`config.mk`:
```
export PLATFORM = ihp-sg13g2
export DESIGN_NAME = lcu_op_queue
export DESIGN_NICKNAME = d
export VERILOG_FILES = /design/src/rtl/lcu_opq_pkg.sv /design/src/rtl/lcu_opq_fifo.sv /design/src/rtl/lcu_op_queue.sv
export SDC_FILE = /design/constraint.sdc
export NUM_CORES = 1
export LEC_CHECK = 0
export ABC_CLOCK_PERIOD_IN_PS = 2500
export BUFFER_PORTS_ARGS = -buffer_cell sg13g2_buf_2
export CAP_MARGIN = 20
export CORE_ASPECT_RATIO = 0.75
export CORE_MARGIN = 24
export CORE_UTILIZATION = 40
export DETAILED_ROUTE_END_ITERATION = 12
export SLEW_MARGIN = 25
export SYNTH_ARGS = -nofsm -noshare
export SYNTH_HDL_FRONTEND = slang
export SYNTH_SLANG_ARGS = --single-unit
```
`constraint.sdc`:
```
create_clock -name clk -period 2.5 [get_ports clk]
set_input_delay 0.625 -clock clk [delete_from_list [all_inputs] [get_ports clk]]
set_output_delay 0.625 -clock clk [all_outputs]
set_load 0.1 [all_outputs]
```
`src/rtl/lcu_opq_pkg.sv`:
```
// lcu_opq_pkg: shared types and bit positions for the lcu micro-operation queue.
package lcu_opq_pkg;
    localparam int Y_W = 23;
    localparam int Y1_B = 0, Y2_B = 1, Y3_B = 2, Y4_B = 3, Y5_B = 4, Y6_B = 5;
    localparam int Y7_B = 6, Y8_B = 7, Y9_B = 8, Y10_B = 9, Y11_B = 10, Y12_B = 11;
    localparam int Y13_B = 12, Y14_B = 13, Y15_B = 14, Y16_B = 15, Y17_B = 16;
    localparam int Y18_B = 17, Y19_B = 18, Y21_B = 19, Y22_B = 20, Y23_B = 21, Y24_B = 22;
    typedef logic [Y_W-1:0] lcu_op_t;
    localparam lcu_op_t DONE_MASK = lcu_op_t'((1 << Y17_B) | (1 << Y18_B) | (1 << Y19_B));
    function automatic logic is_last(input lcu_op_t w);
        return (w & DONE_MASK) == DONE_MASK;
    endfunction
endpackage

```
`src/rtl/lcu_opq_fifo.sv`:
```
// lcu_opq_fifo: power-of-two FIFO with occupancy; a push into a full FIFO is
// accepted only when a pop frees the slot in the same cycle.
module lcu_opq_fifo #(
    parameter int DEPTH = 4,
    parameter int W     = 23,
    localparam int AW   = $clog2(DEPTH),
    localparam int LW   = AW + 1
) (
    input  logic          clk,
    input  logic          rst,
    input  logic          i_push,
    input  logic          i_pop,
    input  logic [W-1:0]  i_din,
    output logic [W-1:0]  o_dout,
    output logic          o_full,
    output logic          o_empty,
    output logic [LW-1:0] o_level
);
    logic [W-1:0]  r_mem [DEPTH];
    logic [AW-1:0] r_wr, r_rd;
    logic [LW-1:0] r_level;
    logic          w_wr_en, w_rd_en;

    assign o_full  = r_level == LW'(DEPTH);
    assign o_empty = r_level == '0;
    assign o_level = r_level;
    assign o_dout  = r_mem[r_rd];
    assign w_rd_en = i_pop & ~o_empty;
    assign w_wr_en = i_push & (~o_full | w_rd_en);

    always_ff @(posedge clk or negedge rst) begin
        if (!rst) begin
            r_wr    <= '0;
            r_rd    <= '0;
            r_level <= '0;
        end else begin
            if (w_wr_en) r_wr <= r_wr + 1'b1;
            if (w_rd_en) r_rd <= r_rd + 1'b1;
            r_level <= r_level + LW'(w_wr_en) - LW'(w_rd_en);
        end
    end

    always_ff @(posedge clk) begin
        if (w_wr_en) r_mem[r_wr] <= i_din;
    end
endmodule

```
`src/rtl/lcu_op_queue.sv`:
```
// lcu_op_queue: queues non-zero lcu controller words and issues them over valid/ready.
// Optional LCU_OPQ_DEDUP_EN suppresses repeats of the previous edge's word.
module lcu_op_queue
    import lcu_opq_pkg::*;
#(
    parameter int DEPTH = 4,
    parameter int CNT_W = 16
) (
    input  logic                   clk,
    input  logic                   rst,
    input  logic [Y_W-1:0]         y_in,
    input  logic                   ovf_clr,
    input  logic                   op_ready,
    output logic                   op_valid,
    output logic [Y_W-1:0]         op_word,
    output logic                   op_last,
    output logic [$clog2(DEPTH):0] level,
    output logic                   ovf,
    output logic [CNT_W-1:0]       op_count,
    output logic                   seq_done
);
    lcu_op_t          w_head;
    logic             w_push, w_pop, w_full, w_empty;
    logic             r_ovf, r_seq_done;
    logic [CNT_W-1:0] r_count;

`ifdef LCU_OPQ_DEDUP_EN
    lcu_op_t r_prev_y;
    always_ff @(posedge clk or negedge rst) begin
        if (!rst) r_prev_y <= '0;
        else      r_prev_y <= y_in;
    end
    assign w_push = (y_in != '0) && (y_in != r_prev_y);
`else
    assign w_push = y_in != '0;
`endif

    lcu_opq_fifo #(.DEPTH(DEPTH), .W(Y_W)) u_fifo (
        .clk     (clk),
        .rst     (rst),
        .i_push  (w_push),
        .i_pop   (w_pop),
        .i_din   (y_in),
        .o_dout  (w_head),
        .o_full  (w_full),
        .o_empty (w_empty),
        .o_level (level)
    );

    assign op_valid = ~w_empty;
    assign op_word  = w_empty ? '0 : w_head;
    assign op_last  = ~w_empty & is_last(w_head);
    assign w_pop    = op_valid & op_ready;
    assign ovf      = r_ovf;
    assign op_count = r_count;
    assign seq_done = r_seq_done;

    // A drop (push while full, no pop) wins over a same-cycle clear.
    always_ff @(posedge clk or negedge rst) begin
        if (!rst) begin
            r_ovf      <= 1'b0;
            r_count    <= '0;
            r_seq_done <= 1'b0;
        end else begin
            if (w_push & w_full & ~w_pop) r_ovf <= 1'b1;
            else if (ovf_clr)             r_ovf <= 1'b0;
            if (w_pop && !(&r_count)) r_count <= r_count + 1'b1;
            r_seq_done <= w_pop & op_last;
        end
    end
endmodule

```
`ihp-sg13g2_excerpts/config.mk`:
```
# Some lines of ihp-sg13g2/config.mk
# The design's config.mk overrides what is set with ?=.
export DONT_USE_CELLS += \
sg13g2_lgcp_1 \
sg13g2_sighold \
sg13g2_slgcp_1 \
sg13g2_dfrbp_2
export IO_PLACER_V ?= Metal2
export IO_PLACER_H ?= Metal3
export CORE_MARGIN ?= 17.5
export PLACE_DENSITY ?= 0.65
export MIN_ROUTING_LAYER    ?= Metal2
export MAX_ROUTING_LAYER    ?= Metal5
```
`ihp-sg13g2_excerpts/tech.lef`:
```
# Some lines of ihp-sg13g2/lef/sg13g2_tech.lef
LAYER Metal1
  TYPE ROUTING ;
  DIRECTION HORIZONTAL ;
  PITCH 0.42 ;
  WIDTH 0.16 ;
END Metal1
LAYER Metal2
  TYPE ROUTING ;
  DIRECTION VERTICAL ;
  PITCH 0.48 ;
  WIDTH 0.20 ;
END Metal2
LAYER Metal3
  TYPE ROUTING ;
  DIRECTION HORIZONTAL ;
  PITCH 0.42 ;
  WIDTH 0.20 ;
END Metal3
LAYER Metal4
  TYPE ROUTING ;
  DIRECTION VERTICAL ;
  PITCH 0.48 ;
  WIDTH 0.20 ;
END Metal4
LAYER Metal5
  TYPE ROUTING ;
  DIRECTION HORIZONTAL ;
  PITCH 0.42 ;
  WIDTH 0.20 ;
END Metal5
# Some lines of ihp-sg13g2/lef/sg13g2_stdcell.lef
SITE CoreSite
  CLASS CORE ;
  SIZE 0.48 BY 3.78 ;
END CoreSite
```
`ihp-sg13g2_excerpts/setRC.tcl`:
```
# Some lines of ihp-sg13g2/setRC.tcl
# Resistance in kohm and capacitance in pF, per um of wire. Final timing uses extracted values instead.
set_layer_rc -layer Metal2 -resistance 2.53519E-03 -capacitance 1.69121E-04
set_layer_rc -layer Metal3 -resistance 1.54329E-03 -capacitance 1.82832E-04
set_layer_rc -layer Metal4 -resistance 6.31424E-04 -capacitance 1.66454E-04
set_layer_rc -layer Metal5 -resistance 6.84051E-04 -capacitance 8.57431E-05
set_wire_rc -signal -resistance 2.07259E-03 -capacitance 1.73072E-04
set_wire_rc -clock -resistance 2.48603E-03 -capacitance 1.44812E-04
```
`ihp-sg13g2_excerpts/cells.lib`:
```
/* An excerpt, not the whole library; the values are those that the flow read. It holds, for a
   selection of cell families, the type with the most instances after synthesis of the first run.
   Some cells of the worst setup path after synthesis of the first run are included. Some of that
   path's arcs have their delay table, in full. Further tables are examples, with their first few
   index points only. Everything else is left out. */
/* ihp-sg13g2/lib/sg13g2_stdcell_typ_1p20V_25C.lib */
library (sg13g2_stdcell_typ_1p20V_25C) {
  delay_model : table_lookup;
  capacitive_load_unit (1,pf);
  leakage_power_unit : "1pW";
  time_unit : "1ns";
  voltage_unit : "1V";
  nom_temperature : 25;
  nom_voltage : 1.2;
  operating_conditions (sg13g2_stdcell_typ_1p20V_25C) {
    process : 1;
    temperature : 25;
    voltage : 1.2;
  }
  power_lut_template (POWER_7x7ds1) {
    variable_1 : input_transition_time;
    variable_2 : total_output_net_capacitance;
  }
  lu_table_template (TIMING_DELAY_7x7ds1) {
    variable_1 : input_net_transition;
    variable_2 : total_output_net_capacitance;
  }
  power_lut_template (passive_POWER_7x1ds1) {
    variable_1 : input_transition_time;
  }
  cell (sg13g2_a21oi_1) {
    area : 9.072;
    cell_leakage_power : 114.477;
    pin (Y) {
      direction : "output";
      function : "!((A1*A2)+B1)";
    }
    pin (A1) {
      direction : "input";
      capacitance : 0.00301392;
      rise_capacitance : 0.00298592;
      fall_capacitance : 0.00304192;
    }
    pin (A2) {
      direction : "input";
      capacitance : 0.00304949;
      rise_capacitance : 0.00309582;
      fall_capacitance : 0.00300316;
    }
    pin (B1) {
      direction : "input";
      capacitance : 0.00287829;
      rise_capacitance : 0.0029488;
      fall_capacitance : 0.00280779;
    }
  }
  cell (sg13g2_and2_1) {
    area : 9.072;
    cell_leakage_power : 137.61;
    pin (X) {
      direction : "output";
      function : "(A*B)";
    }
    pin (A) {
      direction : "input";
      capacitance : 0.00254256;
      rise_capacitance : 0.00254437;
      fall_capacitance : 0.00254074;
    }
    pin (B) {
      direction : "input";
      capacitance : 0.00253612;
      rise_capacitance : 0.0025895;
      fall_capacitance : 0.00248274;
    }
  }
  cell (sg13g2_buf_1) {
    area : 7.2576;
    pin (X) {
      direction : "output";
      function : "A";
      timing () {
        related_pin : "A";
        timing_sense : positive_unate;
        timing_type : combinational;
        cell_rise (TIMING_DELAY_7x7ds1) {
          index_1 ("0.0186, 0.0966, 0.174, 0.3294, 0.6408, 1.263, 2.5074");
          index_2 ("0.001, 0.0234, 0.039, 0.0648, 0.108, 0.18, 0.3");
          values ( \
            "0.0497009, 0.115315, 0.158891, 0.230819, 0.350969, 0.551218, 0.884669", \
            "0.0829743, 0.149228, 0.192875, 0.26469, 0.385024, 0.585176, 0.91895", \
            "0.103788, 0.170779, 0.214343, 0.286279, 0.406452, 0.606907, 0.940268", \
            "0.132908, 0.202704, 0.246186, 0.317797, 0.437829, 0.63809, 0.971759", \
            "0.172056, 0.249008, 0.292117, 0.363637, 0.483223, 0.683356, 1.01661", \
            "0.224761, 0.315172, 0.358203, 0.429152, 0.5489, 0.747993, 1.08054", \
            "0.295565, 0.406667, 0.45348, 0.525325, 0.64542, 0.845755, 1.1786" \
          );
        }
      }
    }
    pin (A) {
      direction : "input";
      capacitance : 0.00226339;
      rise_capacitance : 0.00229273;
      fall_capacitance : 0.00223405;
    }
  }
  cell (sg13g2_dfrbpq_1) {
    area : 48.9888;
    cell_leakage_power : 510.516;
    pin (Q) {
      direction : "output";
      function : "IQ";
      timing () {
        related_pin : "CLK";
        timing_sense : non_unate;
        timing_type : rising_edge;
        cell_rise (TIMING_DELAY_7x7ds1) {
          index_1 ("0.0186, 0.0966, 0.174, 0.3294, 0.6408, 1.263, 2.5074");
          index_2 ("0.001, 0.0234, 0.039, 0.0648, 0.108, 0.18, 0.3");
          values ( \
            "0.156312, 0.221556, 0.264872, 0.336742, 0.456284, 0.655461, 0.98727", \
            "0.193883, 0.259702, 0.303134, 0.374646, 0.494267, 0.693571, 1.02603", \
            "0.219552, 0.28525, 0.328671, 0.400172, 0.519756, 0.718981, 1.05283", \
            "0.258003, 0.323679, 0.367198, 0.438686, 0.558207, 0.75734, 1.0894", \
            "0.313349, 0.378983, 0.422406, 0.494019, 0.613563, 0.812697, 1.14462", \
            "0.389671, 0.455303, 0.498808, 0.570266, 0.689911, 0.889149, 1.22102", \
            "0.492522, 0.55849, 0.601935, 0.673454, 0.793027, 0.992345, 1.32417" \
          );
        }
      }
    }
    pin (CLK) {
      direction : "input";
      capacitance : 0.00276968;
      rise_capacitance : 0.00296935;
      fall_capacitance : 0.00253673;
      internal_power () {
        rise_power (passive_POWER_7x1ds1) {
          index_1 ("0.0186, 0.0966");
          values ( \
            "0.0110468, 0.0106605" \
          );
        }
      }
    }
    pin (D) {
      direction : "input";
      capacitance : 0.00141962;
      rise_capacitance : 0.00140953;
      fall_capacitance : 0.00142972;
    }
    pin (RESET_B) {
      direction : "input";
      capacitance : 0.00508666;
      rise_capacitance : 0.00509659;
      fall_capacitance : 0.00507838;
    }
    ff (IQ,IQN) {
      clear : "RESET_B'";
      clocked_on : "CLK";
      next_state : "D";
    }
  }
  cell (sg13g2_mux2_1) {
    area : 18.144;
    cell_leakage_power : 246.339;
    pin (X) {
      direction : "output";
      function : "(!S*A0)+(S*A1)";
      internal_power () {
        related_pin : "S";
        rise_power (POWER_7x7ds1) {
          index_1 ("0.0186, 0.0966, 0.174");
          index_2 ("0.001, 0.0234");
          values ( \
            "0.00907677, 0.00945737", \
            "0.00898543, 0.00934673", \
            "0.00895423, 0.00924473" \
          );
        }
      }
    }
    pin (A0) {
      direction : "input";
      capacitance : 0.00278055;
      rise_capacitance : 0.00282301;
      fall_capacitance : 0.00273808;
    }
    pin (A1) {
      direction : "input";
      capacitance : 0.00288461;
      rise_capacitance : 0.0029269;
      fall_capacitance : 0.00284232;
    }
    pin (S) {
      direction : "input";
      capacitance : 0.00505031;
      rise_capacitance : 0.00509659;
      fall_capacitance : 0.00500403;
    }
  }
  cell (sg13g2_nand4_1) {
    area : 10.8864;
    cell_leakage_power : 91.5718;
    pin (Y) {
      direction : "output";
      function : "!(A*B*C*D)";
    }
    pin (A) {
      direction : "input";
      capacitance : 0.00287103;
      rise_capacitance : 0.00290247;
      fall_capacitance : 0.00283958;
    }
    pin (B) {
      direction : "input";
      capacitance : 0.00301034;
      rise_capacitance : 0.00310698;
      fall_capacitance : 0.00291369;
    }
    pin (C) {
      direction : "input";
      capacitance : 0.00302907;
      rise_capacitance : 0.00313842;
      fall_capacitance : 0.00291972;
    }
    pin (D) {
      direction : "input";
      capacitance : 0.00299934;
      rise_capacitance : 0.00312127;
      fall_capacitance : 0.00287742;
    }
  }
  cell (sg13g2_nor3_1) {
    area : 9.072;
    pin (Y) {
      direction : "output";
      function : "!(A+B+C)";
      timing () {
        related_pin : "B";
        timing_sense : negative_unate;
        timing_type : combinational;
        cell_fall (TIMING_DELAY_7x7ds1) {
          index_1 ("0.0186, 0.0966, 0.174, 0.3294, 0.6408, 1.263, 2.5074");
          index_2 ("0.001, 0.0234, 0.039, 0.0648, 0.108, 0.18, 0.3");
          values ( \
            "0.0273602, 0.0768107, 0.110157, 0.165141, 0.257053, 0.410222, 0.665257", \
            "0.0555303, 0.123415, 0.159222, 0.215354, 0.307246, 0.460181, 0.715334", \
            "0.071386, 0.158705, 0.200644, 0.26168, 0.356224, 0.509528, 0.764505", \
            "0.0924749, 0.211859, 0.265388, 0.339547, 0.445844, 0.605727, 0.861685", \
            "0.12004, 0.28928, 0.362413, 0.460102, 0.592818, 0.779161, 1.054", \
            "0.152371, 0.3957, 0.500718, 0.635132, 0.816247, 1.05449, 1.38434", \
            "0.185397, 0.52852, 0.68235, 0.879703, 1.13179, 1.46298, 1.8961" \
          );
        }
      }
    }
    pin (A) {
      direction : "input";
      capacitance : 0.00301098;
      rise_capacitance : 0.00297013;
      fall_capacitance : 0.00305182;
    }
    pin (B) {
      direction : "input";
      capacitance : 0.00302226;
      rise_capacitance : 0.00301265;
      fall_capacitance : 0.00303188;
    }
    pin (C) {
      direction : "input";
      capacitance : 0.00289876;
      rise_capacitance : 0.00297618;
      fall_capacitance : 0.00282134;
    }
  }
}
```
# Word-level counts from Yosys, hierarchy flattened
# Memory sizes are Yosys's and may differ from the RTL's.
# Cells that the tools add are included.
# word_totals
output_inout_bits,46
n_memories,1
rom_bits,0
in_bits,27
ramBits,92
latch_bits,0
wordCells,36
ff_bits,25
# op_classes
n_lt_le_gt_ge,0
n_eq_ne,2
div_mod_pow,0
bitwise,11
n_shift,0
add_sub_neg,5
multipliers,0
n_reduce_logical,6
n_mux,5
# mem_list
name,words,width,read_ports,rd_ports_with_merged_regs,wr,line_no,rtl
u_fifo.r_mem,4,23,1,0,1,lcu_opq_fifo.sv:19,logic [W-1:0] r_mem [DEPTH];
# ops
operator,n
23-bit two-way mux,1
23-bit nonzero test,1
16-bit by 1-bit adder with 16-bit output (second input constant),1
16-bit AND reduction,1
1-bit bitwise AND,7
3-bit == test (second input constant),2
2-bit by 1-bit adder with 2-bit output (second input constant),2
1-bit two-way mux,4
3-bit by 1-bit adder with 3-bit output,1
3-bit zero test,1
1-bit inverter,3
3-bit by 1-bit subtractor with 3-bit output,1
2-bit nonzero test,1
1-bit logical AND,1
1-bit zero test,1
1-bit bitwise OR,1

# Logic depth before layout (Yosys ltp)
# Gate-level depths: netlist of the first run.
# depth
depth_word,8
ltp_mapped,7
depth_no_buf,5

# Cells and area by module
# Synthesis of the first run repeated with hierarchy kept, for this count alone.
# hier_totals
hier_cells,394
hier_area_um2,10084.4
# modules_own_cells
mod,seq_area_each_um2,area_each_um2,cells_per_inst,n_inst
lcu_opq_fifo,4849.9,8175.7,274,1
lcu_op_queue,881.8,1908.7,120,1

# Worst setup path before layout of the first run
# OpenSTA, ideal clock, no wires.
# synth_path
path_type,register -> output
from,"register u_fifo.r_level[0], in the netlist u_fifo.o_level[0]"
to,output op_word[12]
required_time_ps,1875
path_buffers,2
arrival_ps,1747
path_slack_ps,128
path_stages_with_launch,6
cell_sequence,dfrbpq_1 buf_2 nor3_1 inv_1 buf_1 and2_1
# synth_via
elab_chain_cells,2
# synth_lines
element,line_no,rtl
start: declaration,lcu_opq_fifo.sv:21,logic [LW-1:0] r_level;
start signal: assignment,lcu_opq_fifo.sv:39,r_level <= r_level + LW'(w_wr_en) - LW'(w_rd_en);
3-bit zero test,lcu_opq_fifo.sv:25,assign o_empty = r_level == '0;
23-bit two-way mux,lcu_op_queue.sv:51,assign op_word = w_empty ? '0 : w_head;
end: declaration,lcu_op_queue.sv:15,"output logic [Y_W-1:0] op_word,"
# Every way passes these cells.

# Final worst setup path of the first run
# layout_path
from,"register u_fifo.r_level[2], in the netlist u_fifo.o_level[2]"
to,output op_word[2]
# Same word-level chain as after synthesis.

# Use of the excerpt's cells after synthesis of the first run
# synth_cell_usage
lib_cell,n,total_area_um2
dfrbpq_1,117,5731.7
mux2_1,95,1723.7
and2_1,27,244.9
nand4_1,12,130.6
a21oi_1,12,108.9
buf_1,7,50.8
nor3_1,5,45.4
types not in the excerpt (24),130,2273.4
total,405,10309.4

# Worst setup path after synthesis of the first run, arc by arc
# OpenSTA, ideal clock, no wires.
# synth_path_start
path_type,register -> output
launch_clock_arrival_ns,0.0000
# synth_path_arcs
lib_cell,pins,edge_in_out,input_slew_ns,fanout,load_cap_pF,cell_delay_ns,out_arrival_ns
dfrbpq_1,CLK->Q,rise->rise,0.0000,2,0.1027,0.4325,0.4325
buf_2,A->X,rise->rise,0.4209,10,0.0296,0.2169,0.6493
nor3_1,B->Y,rise->fall,0.0811,4,0.0112,0.0791,0.7284
inv_1,A->Y,fall->rise,0.1215,8,0.0210,0.1279,0.8563
buf_1,A->X,rise->rise,0.1071,10,0.1229,0.4294,1.2857
and2_1,A->X,rise->rise,0.5053,1,0.1000,0.4616,1.7473
# synth_capture
arrival_ns,1.7473
required_time_ns,1.8750
path_slack_ns,0.1277

==> summary.txt, run 1 <==
Logic synthesis
  – Syn Std Cell Area: just over 10,000 sq um
  – Synth area leader: dfrbpq_1
  – Cell variety after synth: 31
  – Seq cells post-synth: roughly 120
  – Syn avg cell area: 25.5 sq um
  – Number of synthesis warnings: 1
  – Post-Synthesis Cells: approximately 410
  – Share of Yosys cell area claimed by the top area cell type: between 50% and 60%
  – Seq/Total Area, Yosys: between 50% and 60%
  – Synth area leaders: dfrbpq_1 (56%), mux2_1 (17%), mux4_1 (8.5%), buf_16 (3.5%), and2_1 (2.4%)

Status
  – Failing checks: fanout limit
  – Status: complete, but fails checks

Final layout
  – Layout Utilization: just over 50%
  – Nets: 659
  – Synth-to-Final Area Change: 25.9%
  – Antenna diodes: 0
  – Share of cells above drive strength 1: 21.5%

STA
  – Max_slew headroom: 84.0%
  – Post-route setup slack: ~280 ps
  – Worst Skew: 4.91 ps
  – Fin. max-slew vios: 0
  – Crit share post-route: 88.9%
  – Max-fanout violation count: 1
  – Setup tns final: 0 ps
  – RSZ-0062 raised after global routing: no
  – Worst hold slack: around 290 ps
  – Endpoints failing setup: 0
  – FMAX: roughly 0.45 GHz
  – Slew @ Worst Pin: roughly 400 ps
  – Final min period: 2220 ps
  – Final hold vios: 0

Global routing
  – Initial antenna violation count: 0
  – Metal2 Use GR: around 15%
  – Gr usage total: ~5.9%
  – Metal4 Usage GRT: 0%
  – Largest net degree at the start of global routing: 17
  – Global-route wire length before repair: 29,200 microns
  – Total grt overflow: 0
  – GRT Metal3 Usage: under 10%
  – GR peak layer: Metal2
  – Number of global-route vias before repair: 4,156

Routing
  – Initial DRC count: roughly 120
  – Routed wl Metal3: between 8000 and 9000 microns
  – Via density: roughly 5.7
  – Wl on Metal2: 10,000 microns
  – Metal4 wire length: around 92 microns
  – Drt first pass iters: 4
  – Vias after detailed routing: approximately 3,600
  – Post-route ant nets: 0
  – DRC: 0
  – DR WL/cell: between 20 and 30 microns
  – DRT Wirelength: 18,700 microns

Placed design
  – HPWL after DPL: between 10,000 and 15,000 microns
  – Gpl congestion: ~0.49
  – Port buffer count: roughly 70
  – Setup WS pre-CTS: between 150 and 200 ps

Min path
  – Hold/Removal Path Class: reg2reg

Floorplanning
  – Core Region: around 25,000 sq um
  – Rows: 36
  – Die H: 187 microns
  – Die footprint: approximately 44,000 sq um
  – Starting Density: around two fifths
  – I/O Pins: 73
  – Tapcell count: 0
  – Die width: approximately 230 microns

CTS
  – Clk buf depth: 3
  – Clock Root Buffer: buf_8
  – CTS sink count: roughly 120
  – Postcts setup bufs: 0
  – Post-CTS sizing: 0
  – Cts hold-fix bufs: 0
  – Worst-skew pair later-pin latency: 360 ps
  – CTS tree: done
  – Worst-path clk slew: ~20 ps
  – CTS buffer count: 49
  – H-tree Lvls: 5

Setup path
  – Critical path buffers and inverters: 4
  – Endpoint class of the critical path: output port
  – CP required: 1880 ps
  – Flop-to-flop setup slack: between 1000 and 1500 ps
  – Worst EP arrival: approximately 1600 ps
  – Worst path cell trace: nor3_1 -> inv_1 -> buf_2 -> buf_2 -> and2_1 -> buf_2
  – Startpoint Class: flop
  – Slowest stage cell, crit path: dfrbpq_1
  – Critical path fanouts, max: 8
  – WS Path Type: reg2out
  – Worst path top cell family by delay: buffers and inverters
  – Critical path's largest stage delay: 230 ps
  – Cell mode on critical path: buf_2

Job
  – Maxcap violations: 0
-- routing by layer --
layer   up-vias  part of all wire (%)
Metal1     1968                     -
Metal2     1648                    53
Metal3       21                    46
Metal4        0                  0.49
Metal5        -                     0
-- cell usage after synthesis, drive strengths merged --
master	count
a21o	2
a21oi	12
and2	27
and3	2
and4	2
buf	25
dfrbpq	117
inv	9
mux2	95
mux4	23
nand2	10
nand2b	6
nand3	5
nand3b	2
nand4	12
nor2	6
nor2b	3
nor3	6
nor4	12
o21ai	10
or2	2
or3	1
tiehi	1
xnor2	10
xor2	5
-- worst reg2reg max path, stage by stage, from the launching register on --
cell      delay (ps)
dfrbpq_1         250
nor2b_1          290
a21oi_1          130
o21ai_1           80
buf_2            170
buf_2            170
mux2_1           190
-- cell families (layout without fill, tap and decap cells) --
group	count (synthesis)	in the layout	share of synthesized area (%)
AO/OA/AOI/OAI	24	24	2.18
multiplexers	118	118	25.2
flip-flops	117	117	55.6
buffers and inverters	34	179	5.63
other	1	92	0.0704
AND/OR/NAND/NOR	96	96	9.19
XOR/XNOR	15	15	2.11
-- final timing paths --
kind	start	endpoint	cells after the start
max reg2reg	u_fifo.o_level[2]$_DFF_PN0_	u_fifo.r_mem[0][15]$_DFFE_PP_	6
min reg2reg	ovf$_DFFE_PN0P_	ovf$_DFFE_PN0P_	2
max in group asynchronous	rst	op_count[1]$_DFFE_PN0P_	3
min	ovf$_DFFE_PN0P_	ovf$_DFFE_PN0P_	2
min in group asynchronous	rst	op_count[8]$_DFFE_PN0P_	1
max	u_fifo.o_level[2]$_DFF_PN0_	op_word[2]	6
-- registers in the layout (all words and copies together) (netlist names) --
register and cells:
seq_done 1, u_fifo.o_level 3, u_fifo.r_mem 92, op_count 16
u_fifo.r_rd 2, u_fifo.r_wr 2, ovf 1
-- final cells by class --
cell class	instances	area [sq um]
Sequential cell	117	5730
Tie cell	92	668
Fill cell	1356	12200
Inverter	9	49.0
Clock inverter	11	59.9
Timing Repair Buffer	110	973
Clock buffer	49	1500
Multi-Input combinational cell	253	3990
-- metrics by stage --
stage,cell area (sq um),std cells
final,13000,641
after global placement,11400,581
after detailed placement,11400,581
after global routing,13000,641
after floorplan,11000,496
after CTS,13000,641
-- layout by cell type (no fill, tap or decap), drive strengths merged --
cell type	netlist	layout
nand3b	2	2
and3	2	2
nand4	12	12
a21o	2	2
inv	9	20
a21oi	12	12
nand2b	6	6
mux2	95	95
or3	1	1
nor2b	3	3
nor2	6	6
nor3	6	6
or2	2	2
nor4	12	12
nand3	5	5
and2	27	27
tiehi	1	92
dfrbpq	117	117
xor2	5	5
xnor2	10	10
nand2	10	10
mux4	23	23
o21ai	10	10
and4	2	2
buf	25	159
Power of run 1 is left out: the tool's default activity adds up to more than one toggle a clock period on the data nets, which glitch-free logic cannot reach.
==> inputs of run 2 (changes only) <==
Settings changed: PLACE_DENSITY_LB_ADDON from default to 0.05.
==> run 2 against run 1 <==
The flow still finishes with violations (fanout limit). Critical path depth shrank 1. Critical endpoint is now op_word[10]. Register-to-register slack better by 60 ps. Global-route usage grew 0.30 points. Via count up 2.0%. Non-clock buffer count fell by 1. Core utilization grew 0.44 points. Die area unchanged. Sequential share of layout area decreased by 0.37 points.
==> summary.txt, run 2 (same netlist as run 1, synthesis figures left out) <==
Status
  – Status: complete, but fails checks (unchanged)
  – Failing checks: fanout limit (unchanged)

CTS
  – CTS tree: done (unchanged)
  – CTS sink count: 117 (unchanged)
  – Worst-path clk slew: 20 ps (about the same)
  – Post-CTS sizing: 0 (unchanged)
  – Clock Root Buffer: buf_8 (unchanged)
  – Clk buf depth: 3 (unchanged)
  – H-tree Lvls: 5 (unchanged)
  – CTS buffer count: 49 (unchanged)
  – Cts hold-fix bufs: 0 (unchanged)
  – Postcts setup bufs: 0 (unchanged)
  – Worst-skew pair later-pin latency: 360 ps (about the same)

Placed design
  – Port buffer count: 72 (unchanged)
  – HPWL after DPL: 14,700 microns (was 14,200 microns)
  – Post-Place Cells: 580 (was 581)
  – Gpl congestion: 0.489 (was 0.492)

Global routing
  – Gr usage total: 6.25% (was 5.95%)
  – Initial antenna violation count: 0 (unchanged)
  – Number of global-route vias before repair: 4,154 (was 4,156)
  – Largest net degree at the start of global routing: 17 (unchanged)
  – Total grt overflow: 0 (unchanged)
  – Global-route wire length before repair: 30,300 microns (was 29,200 microns)

Setup path
  – Startpoint Class: flop (unchanged)
  – Critical path's largest stage delay: 260 ps (was 230 ps)
  – Critical path buffers and inverters: 3 (was 4)
  – Worst path cell trace: nor3_1 -> inv_2 -> buf_1 -> and2_1 -> buf_2 (was nor3_1 -> inv_1 -> buf_2 -> buf_2 -> and2_1 -> buf_2)
  – Endpoint class of the critical path: output port (unchanged)
  – Worst path top cell family by delay: buffers and inverters (unchanged)
  – WS Path Type: reg2out (unchanged)
  – Critical path fanouts, max: 8 (unchanged)
  – Worst EP arrival: 1610 ps (was 1600 ps)
  – CP required: 1880 ps (about the same)
  – Slowest stage cell, crit path: nor3_1 (was dfrbpq_1)

STA
  – Max-fanout violation count: 1 (unchanged)
  – Fin. max-slew vios: 0 (unchanged)
  – Slew @ Worst Pin: 338 ps (was 402 ps)
  – Final hold vios: 0 (unchanged)
  – Crit share post-route: 89.3% (was 88.9%)
  – FMAX: 0.448 GHz (was 0.450 GHz)
  – Max_slew headroom: 86.5% (was 84.0%)
  – RSZ-0062 raised after global routing: no (unchanged)
  – Setup tns final: 0 ps (unchanged)
  – Endpoints failing setup: 0 (unchanged)
  – Final min period: 2230 ps (was 2220 ps)
  – Worst Skew: 6.98 ps (was 4.91 ps)

Routing
  – DR WL/cell: 31.2 microns (was 29.2 microns)
  – Post-route ant nets: 0 (unchanged)
  – Wl on Metal2: 10,300 microns (was 10,000 microns)
  – Vias after detailed routing: 3,710 (was 3,637)
  – DRT Wirelength: 20,000 microns (was 18,700 microns)
  – Routed wl Metal3: 9550 microns (was 8620 microns)
  – Via density: 5.80 (was 5.67)
  – DRC: 0 (unchanged)
  – Initial DRC count: 123 (was 117)
  – Drt first pass iters: 4 (unchanged)
  – Metal4 wire length: 80 microns (was 92 microns)

Floorplanning
  – Die footprint: 43,600 sq um (unchanged)
  – Rows: 36 (unchanged)
  – Die width: 233 microns (unchanged)
  – Core Region: 25,200 sq um (unchanged)
  – I/O Pins: 73 (unchanged)
  – Die H: 187 microns (unchanged)
  – Tapcell count: 0 (unchanged)
  – Starting Density: 40.9% (unchanged)

Final layout
  – Commonest non-fill, non-tap cell in the layout: dfrbpq_1 (unchanged)
  – Max reg flops: 92 (unchanged)
  – Synth-to-Final Area Change: 26.9% (was 25.9%)
  – Antenna diodes: 0 (unchanged)
  – Final non-filler cell total: 640 (was 641)
  – Commonest non-fill, non-tap cells in the layout: dfrbpq_1 (117), mux2_1 (95), tiehi (92), buf_2 (79), buf_8 (37) (was dfrbpq_1 (117), mux2_1 (95), tiehi (92), buf_2 (83), buf_8 (34))
  – Nets: 658 (was 659)
  – Share of cells above drive strength 1: 22.5% (was 21.5%)
  – Largest reg by FF count: u_fifo.r_mem (unchanged)

Min path
  – Hold/Removal Path Class: reg2reg (unchanged)

Job
  – Maxcap violations: 0 (unchanged)
## run 2: cell count changes in the layout (fill, tap and decap cells not counted), sizes merged
cell,delta
buf,-1
## run 2: path summary, 6_finish.rpt
path | from | end | slack, ps | cells after the start
worst max register to register | u_fifo.o_level[2]$_DFF_PN0_ | u_fifo.r_mem[2][3]$_DFFE_PP_ | 1150 | 6
worst min-delay path | ovf$_DFFE_PN0P_ | ovf$_DFFE_PN0P_ | 300 | 2
min in group asynchronous | rst | op_count[9]$_DFFE_PN0P_ | 470 | 1
max in group asynchronous | rst | u_fifo.o_level[2]$_DFF_PN0_ | 1520 | 3
worst max-delay path | u_fifo.o_level[2]$_DFF_PN0_ | op_word[10] | 270 | 5
worst min register to register | ovf$_DFFE_PN0P_ | ovf$_DFFE_PN0P_ | 300 | 2
## run 2: final cells by class
class / instances / area (sq um)
fill: 1378 / 12100
sequential: 117 / 5730
multi-input combinational: 253 / 3990
clock buffer: 49 / 1500
timing repair buffer: 109 / 1080
tie: 92 / 668
clock inverter: 11 / 59.9
inverter: 9 / 50.8
## run 2: worst register-to-register path, stage delays in order (launching register included)
cell	delay [ps]
dfrbpq_1	260
nor2b_1	280
a21oi_1	120
o21ai_1	90
buf_8	140
buf_2	160
mux2_1	190
## run 2: metrics by stage
| stage | hold slack (ps) | area (sq um) | worst slack (ps) | utilization, % |
|---|---|---|---|---|
| floorplan | 286 | 11000 | 128 | - |
| global placement | 291 | 11500 | 313 | 45.7 |
| detailed placement | 292 | 11500 | 295 | 45.7 |
| CTS | 300 | 13100 | 129 | 51.9 |
| global route | 316 | 13100 | 41.3 | 51.9 |
| finish | 304 | 13100 | 267 | 51.9 |
## run 2: layer usage
layer | up-vias | GRT usage, % | share of wire [%]
Metal1 | 1960 | - | -
Metal5 | - | 0 | 0
Metal3 | 26 | 10.8 | 48
Metal4 | 0 | 0 | 0.40
Metal2 | 1724 | 14.6 | 52
Power of run 2 is left out for the same reason.
==> inputs of run 3 (changes only) <==
Settings changed: BUFFER_PORTS_ARGS -buffer_cell sg13g2_buf_2 to default, DONT_BUFFER_PORTS from default to 1.
==> run 3 against run 2 <==
The run still ends with fanout limit unresolved. Sequential share of layout area is 1.2 points higher. Die area did not move. Clock skew decreased by 3.4 ps. Non-clock buffer count shrank 47. Wire length decreased by 2.5%. Register-to-register slack worse by 560 ps. Setup slack got worse by 100 ps. Maximum frequency is 4.3% lower. Core utilization fell by 1.4 points. Critical path depth is 1 lower.
==> summary.txt, run 3 (same netlist as run 1, synthesis figures left out) <==
Global routing
  – Initial antenna violation count: 0 (unchanged)
  – Largest net degree at the start of global routing: 26 (was 17)
  – Total grt overflow: 0 (unchanged)
  – Number of global-route vias before repair: 3,935 (was 4,154)
  – Gr usage total: 6.18% (was 6.25%)
  – Global-route wire length before repair: 29,400 microns (was 30,300 microns)

STA
  – FMAX: 0.429 GHz (was 0.448 GHz)
  – Crit share post-route: 93.3% (was 89.3%)
  – Setup tns final: 0 ps (unchanged)
  – Post-route setup slack: 167 ps (was 267 ps)
  – Worst Skew: 3.55 ps (was 6.98 ps)
  – Max-fanout violation count: 1 (unchanged)
  – Endpoints failing setup: 0 (unchanged)
  – Slew @ Worst Pin: 524 ps (was 338 ps)
  – Final min period: 2330 ps (was 2230 ps)
  – Fin. max-slew vios: 0 (unchanged)
  – Final hold vios: 0 (unchanged)
  – RSZ-0062 raised after global routing: no (unchanged)
  – Max_slew headroom: 79.1% (was 86.5%)

CTS
  – CTS sink count: 117 (unchanged)
  – Postcts setup bufs: 0 (unchanged)
  – Post-CTS sizing: 0 (unchanged)
  – Worst-skew pair later-pin latency: 370 ps (was 360 ps)
  – Worst-path clk slew: 20 ps (about the same)
  – H-tree Lvls: 5 (unchanged)
  – Cts hold-fix bufs: 0 (unchanged)
  – CTS tree: done (unchanged)
  – CTS buffer count: 49 (unchanged)
  – Clk buf depth: 3 (unchanged)
  – Clock Root Buffer: buf_8 (unchanged)

Routing
  – DR WL/cell: 32.8 microns (was 31.2 microns)
  – DRT Wirelength: 19,500 microns (was 20,000 microns)
  – Vias after detailed routing: 3,514 (was 3,710)
  – Initial DRC count: 105 (was 123)
  – Drt first pass iters: 4 (unchanged)
  – Post-route ant nets: 0 (unchanged)
  – Via density: 5.93 (was 5.80)
  – DRC: 0 (unchanged)

Setup path
  – Critical path fanouts, max: 8 (unchanged)
  – Worst path cell trace: buf_1 -> mux4_1 -> and2_1 -> buf_4 (was nor3_1 -> inv_2 -> buf_1 -> and2_1 -> buf_2)
  – WS Path Type: reg2out (unchanged)
  – Critical path buffers and inverters: 2 (was 3)
  – Startpoint Class: flop (unchanged)
  – Critical path's largest stage delay: 400 ps (was 260 ps)
  – Endpoint class of the critical path: output port (unchanged)
  – Worst path top cell family by delay: buffers and inverters (unchanged)
  – CP required: 1880 ps (about the same)
  – Slowest stage cell, crit path: buf_1 (was nor3_1)
  – Worst EP arrival: 1710 ps (was 1610 ps)

Final layout
  – Antenna diodes: 0 (unchanged)
  – Largest reg by FF count: u_fifo.r_mem (unchanged)
  – Layout Utilization: 50.5% (was 51.9%)
  – Synth-to-Final Area Change: 23.5% (was 26.9%)
  – Commonest non-fill, non-tap cells in the layout: dfrbpq_1 (117), mux2_1 (95), tiehi (92), buf_8 (41) (was dfrbpq_1 (117), mux2_1 (95), tiehi (92), buf_2 (79), buf_8 (37))
  – Max reg flops: 92 (unchanged)
  – Nets: 611 (was 658)
  – Share of cells above drive strength 1: 14.8% (was 22.5%)
  – Commonest non-fill, non-tap cell in the layout: dfrbpq_1 (unchanged)

Floorplanning
  – Die H: 187 microns (unchanged)
  – I/O Pins: 73 (unchanged)
  – Rows: 36 (unchanged)
  – Die width: 233 microns (unchanged)
  – Die footprint: 43,600 sq um (unchanged)
  – Starting Density: 40.9% (unchanged)
  – Tapcell count: 0 (unchanged)
  – Core Region: 25,200 sq um (unchanged)

Placed design
  – HPWL after DPL: 14,200 microns (was 14,700 microns)
  – Gpl congestion: 0.494 (was 0.489)
  – Setup WS pre-CTS: 284 ps (was 295 ps)
  – Port buffer count: 0 (was 72)

Status
  – Status: complete, but fails checks (unchanged)
  – Failing checks: fanout limit (unchanged)

Job
  – Maxcap violations: 0 (unchanged)

Min path
  – Hold/Removal Path Class: reg2reg (unchanged)
==> run 3: layout make-up <==
class	count	area, sq um
multi-input cells	253	3990
tie cells	92	668
clock inverters	11	59.9
clock buffers	49	1500
repair buffers	62	728
flip-flops and latches	117	5730
inverters	9	49.0
fillers	1364	12500
==> run 3: worst paths after layout <==
check,start,endpoint,slack [ps],cells past startpoint
max,u_fifo.r_rd[0]$_DFFE_PN0P_,op_word[8],170,4
max reg2reg,u_fifo.o_level[2]$_DFF_PN0_,u_fifo.r_mem[3][13]$_DFFE_PP_,590,7
min in group asynchronous,rst,op_count[9]$_DFFE_PN0P_,350,0
min,u_fifo.r_mem[3][12]$_DFFE_PP_,u_fifo.r_mem[3][12]$_DFFE_PP_,310,1
min reg2reg,u_fifo.r_mem[3][12]$_DFFE_PP_,u_fifo.r_mem[3][12]$_DFFE_PP_,310,1
max in group asynchronous,rst,op_count[12]$_DFFE_PN0P_,2110,0
==> run 3: metrics by stage <==
stage	std cells	hold slack [ps]	instance area, sq um
3_3_place_gp	533	298	11200
3_5_place_dp	533	310	11200
5_1_grt	593	323	12700
2_1_floorplan	496	286	11000
4_1_cts	593	317	12700
6_report	593	315	12700
==> run 3: per-layer routing <==
metal   global-route usage, %  wire [microns]
Metal5                      0               0
Metal4                      0             150
Metal3                   10.9            9540
Metal2                   14.2            9780
Power of run 3 is left out for the same reason.
